### src/rtl/fft_power_binner.sv
// fft_power_binner: |X|^2 per bin for the first 1024 bins of each 2048-sample FFT output block.
// Optional FFT_PWR_LOG2_EN adds a third stage that converts the power into a 10-bit log2 code.
module fft_power_binner (
    input  logic        clk,
    input  logic        rstn,
    input  logic        obstart,
    input  logic        outvalid,
    input  logic [15:0] dore,
    input  logic [15:0] doim,
    input  logic        except,
    output logic        pwr_valid,
    output logic [31:0] pwr_data,
    output logic [9:0]  pwr_bin,
    output logic        pwr_first,
    output logic        pwr_last,
    output logic        frame_done,
    output logic        frame_err,
    output logic        except_flag
);
    localparam logic [1:0] ST_IDLE  = 2'd0;
    localparam logic [1:0] ST_RUN   = 2'd1;
    localparam logic [1:0] ST_DRAIN = 2'd2;

    logic [1:0]  state;
    logic [1:0]  state_nxt;
    logic [10:0] cnt;
    logic [10:0] idx;
    logic        start;
    logic        accept;
    logic        restart;

    // A start always wins: it is the only way out of IDLE and also aborts a running block.
    assign start   = outvalid & obstart;
    assign accept  = start | (outvalid & (state != ST_IDLE));
    assign restart = start & (state != ST_IDLE);
    assign idx     = start ? 11'd0 : cnt;

    always_comb begin
        state_nxt = state;
        if (start) begin
            state_nxt = ST_RUN;
        end else if (accept && state == ST_RUN && idx == 11'd1023) begin
            state_nxt = ST_DRAIN;
        end else if (accept && state == ST_DRAIN && idx == 11'd2047) begin
            state_nxt = ST_IDLE;
        end
    end

    always_ff @(posedge clk) begin
        if (!rstn) begin
            state <= ST_IDLE;
            cnt   <= 11'd0;
        end else begin
            state <= state_nxt;
            if (accept) begin
                cnt <= idx + 11'd1;
            end
        end
    end

    always_ff @(posedge clk) begin
        if (!rstn) begin
            except_flag <= 1'b0;
        end else if (start && state == ST_IDLE) begin
            except_flag <= except;
        end else if (except && state != ST_IDLE) begin
            except_flag <= 1'b1;
        end
    end

    // Stage 1: registered squares. Sign-extend first so the product is full precision.
    logic signed [31:0] re_ext;
    logic signed [31:0] im_ext;
    logic [31:0]        s1_sq_re;
    logic [31:0]        s1_sq_im;
    logic [9:0]         s1_bin;
    logic               s1_emit;
    logic               s1_done;
    logic               s1_err;

    assign re_ext = {{16{dore[15]}}, dore};
    assign im_ext = {{16{doim[15]}}, doim};

    always_ff @(posedge clk) begin
        if (!rstn) begin
            s1_sq_re <= 32'd0;
            s1_sq_im <= 32'd0;
            s1_bin   <= 10'd0;
            s1_emit  <= 1'b0;
            s1_done  <= 1'b0;
            s1_err   <= 1'b0;
        end else begin
            s1_emit <= accept & ~idx[10];
            s1_done <= accept & (idx == 11'd2047);
            s1_err  <= restart;
            if (accept) begin
                s1_sq_re <= re_ext * re_ext;
                s1_sq_im <= im_ext * im_ext;
                s1_bin   <= idx[9:0];
            end
        end
    end

    // Stage 2: registered sum; data and bin hold while no bin is being emitted.
    logic        p2_valid;
    logic [31:0] p2_data;
    logic [9:0]  p2_bin;
    logic        p2_first;
    logic        p2_last;
    logic        p2_done;
    logic        p2_err;

    always_ff @(posedge clk) begin
        if (!rstn) begin
            p2_valid <= 1'b0;
            p2_data  <= 32'd0;
            p2_bin   <= 10'd0;
            p2_first <= 1'b0;
            p2_last  <= 1'b0;
            p2_done  <= 1'b0;
            p2_err   <= 1'b0;
        end else begin
            p2_valid <= s1_emit;
            p2_first <= s1_emit & (s1_bin == 10'd0);
            p2_last  <= s1_emit & (s1_bin == 10'd1023);
            p2_done  <= s1_done;
            p2_err   <= s1_err;
            if (s1_emit) begin
                p2_data <= s1_sq_re + s1_sq_im;
                p2_bin  <= s1_bin;
            end
        end
    end

`ifdef FFT_PWR_LOG2_EN
    // Stage 3: code = {leading-one position, next 5 bits below it}; zero power gives zero.
    logic [4:0] lead;
    logic [4:0] mant;

    always_comb begin
        lead = 5'd0;
        mant = 5'd0;
        for (int i = 0; i < 32; i++) begin
            if (p2_data[i]) lead = 5'(i);
        end
        for (int j = 0; j < 5; j++) begin
            if (lead > 5'(j)) mant[4-j] = p2_data[lead - 5'(j) - 5'd1];
        end
    end

    always_ff @(posedge clk) begin
        if (!rstn) begin
            pwr_valid  <= 1'b0;
            pwr_data   <= 32'd0;
            pwr_bin    <= 10'd0;
            pwr_first  <= 1'b0;
            pwr_last   <= 1'b0;
            frame_done <= 1'b0;
            frame_err  <= 1'b0;
        end else begin
            pwr_valid  <= p2_valid;
            pwr_first  <= p2_first;
            pwr_last   <= p2_last;
            frame_done <= p2_done;
            frame_err  <= p2_err;
            if (p2_valid) begin
                pwr_data <= {22'd0, lead, mant};
                pwr_bin  <= p2_bin;
            end
        end
    end
`else
    assign pwr_valid  = p2_valid;
    assign pwr_data   = p2_data;
    assign pwr_bin    = p2_bin;
    assign pwr_first  = p2_first;
    assign pwr_last   = p2_last;
    assign frame_done = p2_done;
    assign frame_err  = p2_err;
`endif

endmodule

### config.mk
export PLATFORM = asap7
export DESIGN_NAME = fft_power_binner
export DESIGN_NICKNAME = d
export VERILOG_FILES = /design/src/rtl/fft_power_binner.sv
export SDC_FILE = /design/constraint.sdc
export NUM_CORES = 1
export LEC_CHECK = 0
export BUFFER_PORTS_ARGS = -buffer_cell BUFx2_ASAP7_75t_R
export CORE_AREA = 1 1 34.8 18.2
export CORNER = TC
export DETAILED_ROUTE_END_ITERATION = 12
export DIE_AREA = 0 0 35.8 19.2
export PLACE_DENSITY = 0.89
export SETUP_SLACK_MARGIN = 15.0
export SLEW_MARGIN = 10
export SYNTH_ARGS = -nofsm -noshare
export SYNTH_HDL_FRONTEND = slang
export SYNTH_SLANG_ARGS = --single-unit
### constraint.sdc
# times in ps, capacitances in fF
create_clock -name clk -period 1090 [get_ports clk]
set_clock_uncertainty 20 [all_clocks]
set_input_delay 54.5 -clock clk [delete_from_list [all_inputs] [get_ports clk]]
set_output_delay 54.5 -clock clk [all_outputs]
set_load 5 [all_outputs]
==> implementation parameters, run 1 <==
Parameter                              Value

Clock network
  CTS buffer count ... 17
  Number of post-CTS setup repair buffers ... 0
  H-tree lvl count ... 4
  Longest Clk Path Bufs ... 2
  TritonCTS sink count ... 136
  Quantity of hold-fixing buffers added after cts ... 0
  Worst-Skew Late Latency ... 79 ps
  Buffer cell driving the clock tree root ... BUFx8_ASAP7_75t_R
  Clock transition at the registers of the reported paths ... 13 ps
  Clock tree from TritonCTS ... done
  Resize count post-CTS ... 0

Finish
  Commonest non-fill, non-tap cell in the layout ... INVx1_ASAP7_75t_R
  Non-filler instance count after layout ... 3032
  Number of diodes ... 0
  Layout area overhead ... 2.92%
  Post-layout nets ... 3223
  Share of post-route cells with drive strength above 1 ... 45.9%
  Commonest cells after routing, fill and taps aside ... 598 x INVx1_ASAP7_75t_R, 324 x FAx1_ASAP7_75t_R, 302 x AND2x2_ASAP7_75t_R

Run status
  Outcome ... completed

Synth
  Biggest area contributors in the synthesized netlist ... FAx1_ASAP7_75t_R 20%, XNOR2x2_ASAP7_75t_R 14%, DFFHQNx1_ASAP7_75t_R 12%, AND2x2_ASAP7_75t_R 7.8%, INVx1_ASAP7_75t_R 7.7%
  Share of the yosys chip area belonging to registers ... 11.7%
  Average cell area after synthesis ... 0.118 um^2
  Netlist Area Pre-Place ... 339 um^2
  Fraction of synthesis flops using an asynchronous set or reset pin ... 0%
  Yosys cell types ... 42
  Compound-cell area share of the yosys netlist ... 11.7%
  Adder and majority cell fraction of the synthesized area ... 26.2%
  Cell type contributing the most total cell area after synthesis ... FAx1_ASAP7_75t_R
  Simple-Gate Fraction of Synth Area ... 18.7%
  Flip-flop and latch count after synthesis ... 136
  Most common flop cell mapped by yosys ... DFFHQNx1_ASAP7_75t_R
  Number of standard cells after synthesis ... 2872
  Post-synth net total ... 3233
  Yosys warns ... 1
  Share of the synthesized area in the top cell type ... 19.5%
  Combinational family with the most area after synthesis ... adder cells
  Parity-gate share of the synthesized area counting xor and xnor cells ... 21.1%

Route
  M2 layer wirelength in the final routing ... 2560 um
  Total wirelength of the detailed-routed design ... 6650 um
  Vias after detailed routing ... 23.1k
  Router iterations before antenna repair ... 6
  Per-cell routed wire length ... 2.19 um
  M4 wire length ... 1140 um
  Initial DRC Count ... 623
  M3 wire length ... 2860 um
  Antenna violation net count after detailed routing ... 0
  Mean number of vias per cell ... 7.62
  Number of design rule violations left after detail routing ... 0

Placed design
  Number of port buffers ... 84
  Placed wire-length estimate after detailed placement ... 5490 um
  Pre-CTS worst setup slack ... 76.4 ps
  Final GP Congestion ... 0.620
  Placed instance count ... 3001

GRT
  Pin count of the biggest net entering global routing ... 106
  Global-route wire length before repair ... 10700 um
  Vias in the first global route ... 21.1k
  Overflow left after global routing ... 0
  Overall Global Routing Usage ... 11.9%

Die
  Die Outline Area ... 687 um^2
  Die extent in x ... 35.8 um
  Effective utilization at floorplan ... 59.1%
  I/O pin cnt ... 85
  Std cell rows ... 63
  Core area ... 574 um^2
  Chip Height ... 19.2 um

Setup path
  Ordered list of cells on the worst path ... BUFx2 > AND2x2 > FAx1 > INVx1 > FAx1 > INVx1 > AND2x2 > FAx1 > XOR2x2 > FAx1 > INVx1 > FAx1 > MAJx2 > MAJx2 > OA211x2 > OA31x2 > OA31x2 > AO32x1 > OR2x2 > OAI21x1 > AO21x1 > AO21x1 > XOR2x2 > OA211x2
  Category of the worst setup path capture point ... flop
  Kind of critical path ... primary input to flop
  Number of buffer and inverter instances along the worst setup path ... 4
  Top fanout value on the critical path ... 13
  Crit-path most repeated cell ... FAx1_ASAP7_75t_R
  Worst EP arrival ... 1001 ps
  Top Family by Delay on Critical Path ... adder cells
  Slowest cell on crit path ... FAx1_ASAP7_75t_R
  Largest stage delay, worst path ... 113 ps
  Required time worst endpoint ... 1134 ps
  Kind of start point of the critical path ... primary input

Worst hold path
  Worst Hold Class ... primary input to flop

STA
  Portion of the clock cycle consumed by the worst path in the final layout ... 87.8%
  Number of hold-slack violations in the final timing report ... 0
  Number of endpoints failing setup at the final stage ... 0
  RSZ-0062 raised after global routing ... false
  Worst rel slew slack ... 8.05%
  Fin Setup TNS ... 0 ps
  Shortest period the worst path allows ... 957 ps
  Achievable Freq ... 1.05 GHz
  Hold slack ... 3.82 ps
  Worst Setup Slack, final ... 133 ps
  Final count of pins violating max slew ... 0
  Least-Margin Pin Slew ... 294 ps

Flow run
  Number of max-capacitance violations reported ... 0
[layer usage]
metal  GRT usage, %  vias to the layer above  part of all wire [%]
M7                0                        -                     0
M6                0                        0                 0.090
M5             1.12                        4                   1.3
M4             4.04                      125                    17
M3             20.6                     1926                    43
M2             32.8                    12900                    39
M1                -                     8104                     -
[layout make-up]
cell class                      count  area [um^2]
Fill cell                        2621          225
Sequential cell                   136         39.7
Multi-Input combinational cell   2008          264
Timing Repair Buffer              100         7.52
Clock inverter                      7        0.671
Tie cell                            1       0.0437
Inverter                          598         26.2
Clock buffer                       24         6.58
Tap cell                          158         4.61
[flip-flops by register name, indices dropped and copies added (netlist names), 2 cells and up]
signal    flops
s1_bin       10
s1_sq_im     31
pwr_bin      10
pwr_data     32
cnt          11
state         2
s1_sq_re     31
[cell usage after synthesis, types with 5 or more instances]
library cell,count
XNOR2x2_ASAP7_75t_R,287
AO22x1_ASAP7_75t_R,5
AND2x2_ASAP7_75t_R,302
AO32x1_ASAP7_75t_R,15
NAND2x1_ASAP7_75t_R,169
AND4x1_ASAP7_75t_R,17
OAI21x1_ASAP7_75t_R,21
AOI21x1_ASAP7_75t_R,17
OR4x1_ASAP7_75t_R,5
MAJx2_ASAP7_75t_R,174
OR2x2_ASAP7_75t_R,66
AND3x1_ASAP7_75t_R,42
FAx1_ASAP7_75t_R,324
AO221x1_ASAP7_75t_R,8
AO21x1_ASAP7_75t_R,77
OR3x1_ASAP7_75t_R,32
BUFx2_ASAP7_75t_R,126
INVx1_ASAP7_75t_R,598
NOR2x1_ASAP7_75t_R,63
OA21x2_ASAP7_75t_R,72
OA211x2_ASAP7_75t_R,109
DFFHQNx1_ASAP7_75t_R,136
OAI22x1_ASAP7_75t_R,7
XOR2x2_ASAP7_75t_R,160
[worst paths after layout]
kind                            startpoint                   endpoint  slack, ps  cells after the start
hold / removal                      except   except_flag$_SDFFE_PN0P_          4                      3
setup / recovery                   doim[5]  s1_sq_im[30]$_SDFFE_PN0P_        133                     24
hold reg to reg          s1_err$_SDFF_PN0_       frame_err$_SDFF_PN0_         30                      1
setup reg to reg  s1_sq_re[2]$_SDFFE_PN0P_  pwr_data[30]$_SDFFE_PN0P_        252                     26
[worst register-to-register path: cells and delay by family, from the launching register on]
kind | cells | stage delay, ps
fa+ha+maj | 15 | 481
flops | 1 | 64
compound gates | 5 | 134
simple gates | 1 | 23
xor+xnor | 1 | 29
buf+inv | 4 | 70
[through the flow]
step | utilization (%) | cell area (um^2)
after CTS | 60.8 | 349
after floorplan | - | 339
after global routing | 60.8 | 349
after detailed placement | 59.5 | 342
final | 60.8 | 349
after global placement | 59.5 | 342
[cells by family (layout without fill, tap and decap cells)]
group,after synthesis,in the layout
AO/OA/AOI/OAI,352,352
XOR/XNOR,447,447
adder cells (fa/ha/maj),498,498
buffers and inverters,727,729
flip-flops,136,136
other,1,1
AND/OR/NAND/NOR,711,711
Power of run 1 is not shown: default switching activity piles up to over one toggle a cycle in this logic, so the estimate is an artifact.
==> inputs of run 2 (changes only) <==
ABC_AREA = 1   (was default)
CORE_AREA = 1 1 35.1 18.3   (was 1 1 34.8 18.2)
DIE_AREA = 0 0 36.1 19.3   (was 0 0 35.8 19.2)
==> run 2 against run 1 <==
  * Core utilization is 0.76 points higher
  * Final area up 2.2%
  * Area after synthesis is 2.2% higher
  * First-iteration DRC count shrank 17%
  * Critical path depth unchanged
  * Hold slack improved by 9.8 ps
  * Cell count increased by 5.9%
  * Global-route usage shrank 0.46 points
  * Worst setup slack improved by 86 ps
  * Synthesized cell count is 6.3% higher
  * Clock-buffer cell count down 1
  * Largest cell class unchanged
==> implementation parameters, run 2 <==
Parameter                              Value

Finish
  Combined area of the multi-input logic cells ... 267 um^2 (+1.4%)
  Largest reg by FF count ... pwr_data
  Post-layout nets ... 3402 (+5.6%)
  Commonest cells after routing, fill and taps aside ... 680 x INVx1_ASAP7_75t_R, 366 x XOR2x2_ASAP7_75t_R, 324 x FAx1_ASAP7_75t_R
  Max FFs per register ... 32 (unchanged)
  Commonest non-fill, non-tap cell in the layout ... INVx1_ASAP7_75t_R
  Area taken by flip-flops and latches ... 39.7 um^2 (about the same)
  Regs by FF count ... pwr_data (32), s1_sq_im (31), s1_sq_re (31)
  Number of diodes ... 0 (unchanged)
  Post-Layout Inst Area ... 357 um^2 (+2.2%)
  Number of fillers in the final layout ... 2551 (-2.7%)
  Share of post-route cells with drive strength above 1 ... 33.0% (-13 points)
  Layout area overhead ... 2.99% (about the same)
  Non-filler instance count after layout ... 3211 (+5.9%)
  Finished Core Util ... 61.5% (+0.76 points)

Placed design
  Number of port buffers ... 84 (unchanged)
  Dpl cell area ... 348 um^2 (+2.0%)
  Final GP Congestion ... 0.604 (-2.6%)
  Placed wire-length estimate after detailed placement ... 5190 um (-5.5%)
  Placed instance count ... 3179 (+5.9%)

STA
  Achievable Freq ... 1.15 GHz (+9.9%)
  Portion of the clock cycle consumed by the worst path in the final layout ... 79.9% (-7.9 points)
  Fin Setup TNS ... 0 ps (unchanged)
  RSZ-0062 raised after global routing ... false
  Shortest period the worst path allows ... 871 ps (-85.9 ps)
  Final count of pins violating max slew ... 0 (unchanged)
  Worst rel slew slack ... 18.5% (+10 points)
  Least-Margin Pin Slew ... 261 ps (-33.6 ps)
  Number of hold-slack violations in the final timing report ... 0 (unchanged)
  Number of endpoints failing setup at the final stage ... 0 (unchanged)

Synth
  Number of standard cells after synthesis ... 3052 (+6.3%)
  Yosys cell types ... 40 (-4.8%)
  Cell with the most instances after synthesis ... INVx1_ASAP7_75t_R
  Biggest area contributors in the synthesized netlist ... FAx1_ASAP7_75t_R 19%, XOR2x2_ASAP7_75t_R 17%, DFFHQNx1_ASAP7_75t_R 11%, INVx1_ASAP7_75t_R 8.6%, AND2x2_ASAP7_75t_R 7.6%
  Yosys warns ... 1 (unchanged)
  Flip-flop and latch count after synthesis ... 136 (unchanged)
  Fraction of synthesis flops using an asynchronous set or reset pin ... 0% (unchanged)
  Share of the yosys chip area belonging to registers ... 11.5% (-0.25 points)
  Top cell types by occurrence after synthesis ... 682 x INVx1_ASAP7_75t_R, 366 x XOR2x2_ASAP7_75t_R, 324 x FAx1_ASAP7_75t_R, 299 x AND2x2_ASAP7_75t_R, 219 x NOR2x1_ASAP7_75t_R
  Cell type contributing the most total cell area after synthesis ... FAx1_ASAP7_75t_R
  Most common flop cell mapped by yosys ... DFFHQNx1_ASAP7_75t_R
  Post-synth net total ... 3413 (+5.6%)
  Netlist Area Pre-Place ... 346 um^2 (+2.2%)
  Average cell area after synthesis ... 0.113 um^2 (-3.9%)
  Share of the synthesized area in the top cell type ... 19.1% (-0.41 points)

Die
  Std cell rows ... 63 (unchanged)
  Effective utilization at floorplan ... 59.7% (+0.70 points)
  Core area ... 580 um^2 (+0.96%)
  I/O pin cnt ... 85 (unchanged)
  Die extent in x ... 36.1 um (+0.84%)
  Die Outline Area ... 697 um^2 (+1.4%)
  Chip Height ... 19.3 um (+0.52%)

Clock network
  Buffer cell driving the clock tree root ... BUFx8_ASAP7_75t_R
  CTS buffer count ... 17 (unchanged)
  Worst-Skew Late Latency ... 84 ps (+4 ps)
  TritonCTS sink count ... 136 (unchanged)
  Longest Clk Path Bufs ... 2 (unchanged)
  Clock tree from TritonCTS ... done
  Clock transition at the registers of the reported paths ... 15 ps (+2 ps)
  H-tree lvl count ... 4 (unchanged)
  Resize count post-CTS ... 0 (unchanged)

Setup path
  Required time worst endpoint ... 1132 ps (-2 ps)
  Flop2flop setup slack ... 371 ps (+119 ps)
  Top fanout value on the critical path ... 28 (+15)
  Worst EP arrival ... 913 ps (-88 ps)
  Kind of critical path ... primary input to flop
  Category of the worst setup path capture point ... flop
  Depth of the most critical reg-to-reg path ... 25 (-3.8%)
  Kind of start point of the critical path ... primary input

GRT
  Pin count of the biggest net entering global routing ... 90 (-15%)
  Overall Global Routing Usage ... 11.4% (-0.46 points)
  Global-route wire length before repair ... 10800 um (+0.57%)
  Overflow left after global routing ... 0 (unchanged)
  Vias in the first global route ... 22.9k (+8.6%)

Route
  Antenna violation net count after detailed routing ... 0 (unchanged)
  Mean number of vias per cell ... 7.28 (-4.5%)
  Total wirelength of the detailed-routed design ... 6380 um (-4.1%)
  Router iterations before antenna repair ... 4 (-2)
  Number of design rule violations left after detail routing ... 0 (unchanged)
  Vias after detailed routing ... 23.4k (+1.1%)
  Per-cell routed wire length ... 1.99 um (-9.5%)
  Initial DRC Count ... 515 (-17%)

Flow run
  Number of max-capacitance violations reported ... 0 (unchanged)

Worst hold path
  Worst Hold Class ... primary input to flop
  Number of cells on the worst hold path ... 4 (+1)

Run status
  Outcome ... completed
-- run 2: cell count changes after synthesis, sizes merged, moves of 119 or more --
cell	delta
XNOR2	-219
XOR2	+206
NOR2	+157
MAJ	-142
AO21	+140
AOI21	+119
-- run 2: path summary, 6_finish.rpt --
kind / startpoint / endpoint
worst min register to register: s1_err$_SDFF_PN0_ / frame_err$_SDFF_PN0_
worst max register to register: s1_sq_im[2]$_SDFFE_PN0P_ / pwr_data[28]$_SDFFE_PN0P_
worst min-delay path: except / except_flag$_SDFFE_PN0P_
worst max-delay path: doim[15] / s1_sq_im[31]$_SDFFE_PN0P_
-- run 2: repair_timing --
item                                   4_1_cts  5_1_grt
hold buffers                                 1        0
setup buffers                                0        0
endpoints found under the hold margin        1        0
-- run 2: worst max-delay path: stages --
cell and delay, ps:
BUFx2_ASAP7_75t_R 55, INVx2_ASAP7_75t_R 18, AO21x1_ASAP7_75t_R 25, AO21x1_ASAP7_75t_R 28, NOR2x1_ASAP7_75t_R 12, AO21x1_ASAP7_75t_R 42, INVx1_ASAP7_75t_R 26, FAx1_ASAP7_75t_R 113
INVx1_ASAP7_75t_R 36, FAx1_ASAP7_75t_R 74, FAx1_ASAP7_75t_R 68, INVx1_ASAP7_75t_R 23, FAx1_ASAP7_75t_R 49, INVx1_ASAP7_75t_R 23, FAx1_ASAP7_75t_R 71, XOR2x2_ASAP7_75t_R 54
AO21x1_ASAP7_75t_R 23, AND2x2_ASAP7_75t_R 22, AOI21x1_ASAP7_75t_R 9, OAI21x1_ASAP7_75t_R 16, NOR2x1_ASAP7_75t_R 21, OAI21x1_ASAP7_75t_R 12, AOI21x1_ASAP7_75t_R 12, AOI21x1_ASAP7_75t_R 18
-- run 2: per-layer routing --
metal	wire, um	GRT usage, %	vias up
M1	-	-	8547
M2	2140	25.8	13100
M3	3380	25.3	1554
M4	691	2.13	172
M5	166	2.01	4
M6	2	0	0
M7	0	0	-
-- run 2: through the flow --
stage | setup slack [ps] | hold WS (ps)
global placement | 161 | 29.6
detailed placement | 143 | 29.7
global route | 185 | 11.9
CTS | 219 | 11.5
finish | 219 | 13.6
floorplan | 199 | 28.9
-- run 2: final cells by class --
| cell class | count | share of cell area, % |
|---|---|---|
| well taps | 158 | 1.29 |
| multi-input cells | 2106 | 74.9 |
| tie cells | 1 | 0.0123 |
| inverters | 687 | 8.46 |
| flip-flops and latches | 136 | 11.1 |
| clock inverters | 8 | 0.352 |
| clock buffers | 23 | 1.93 |
| repair buffers | 92 | 1.91 |
-- run 2: kinds of logic (layout without fill, tap and decap cells) --
kind of cell	count (synthesis)	in the layout	share of synthesized area [%]
compound gates	582	582	17.8
xor+xnor	434	434	20.1
fa+ha+maj	356	356	20.3
buf+inv	809	810	11.4
flops	136	136	11.5
other cells	1	1	0.0126
simple gates	734	734	19.0
Power of run 2 is left out for the same reason.
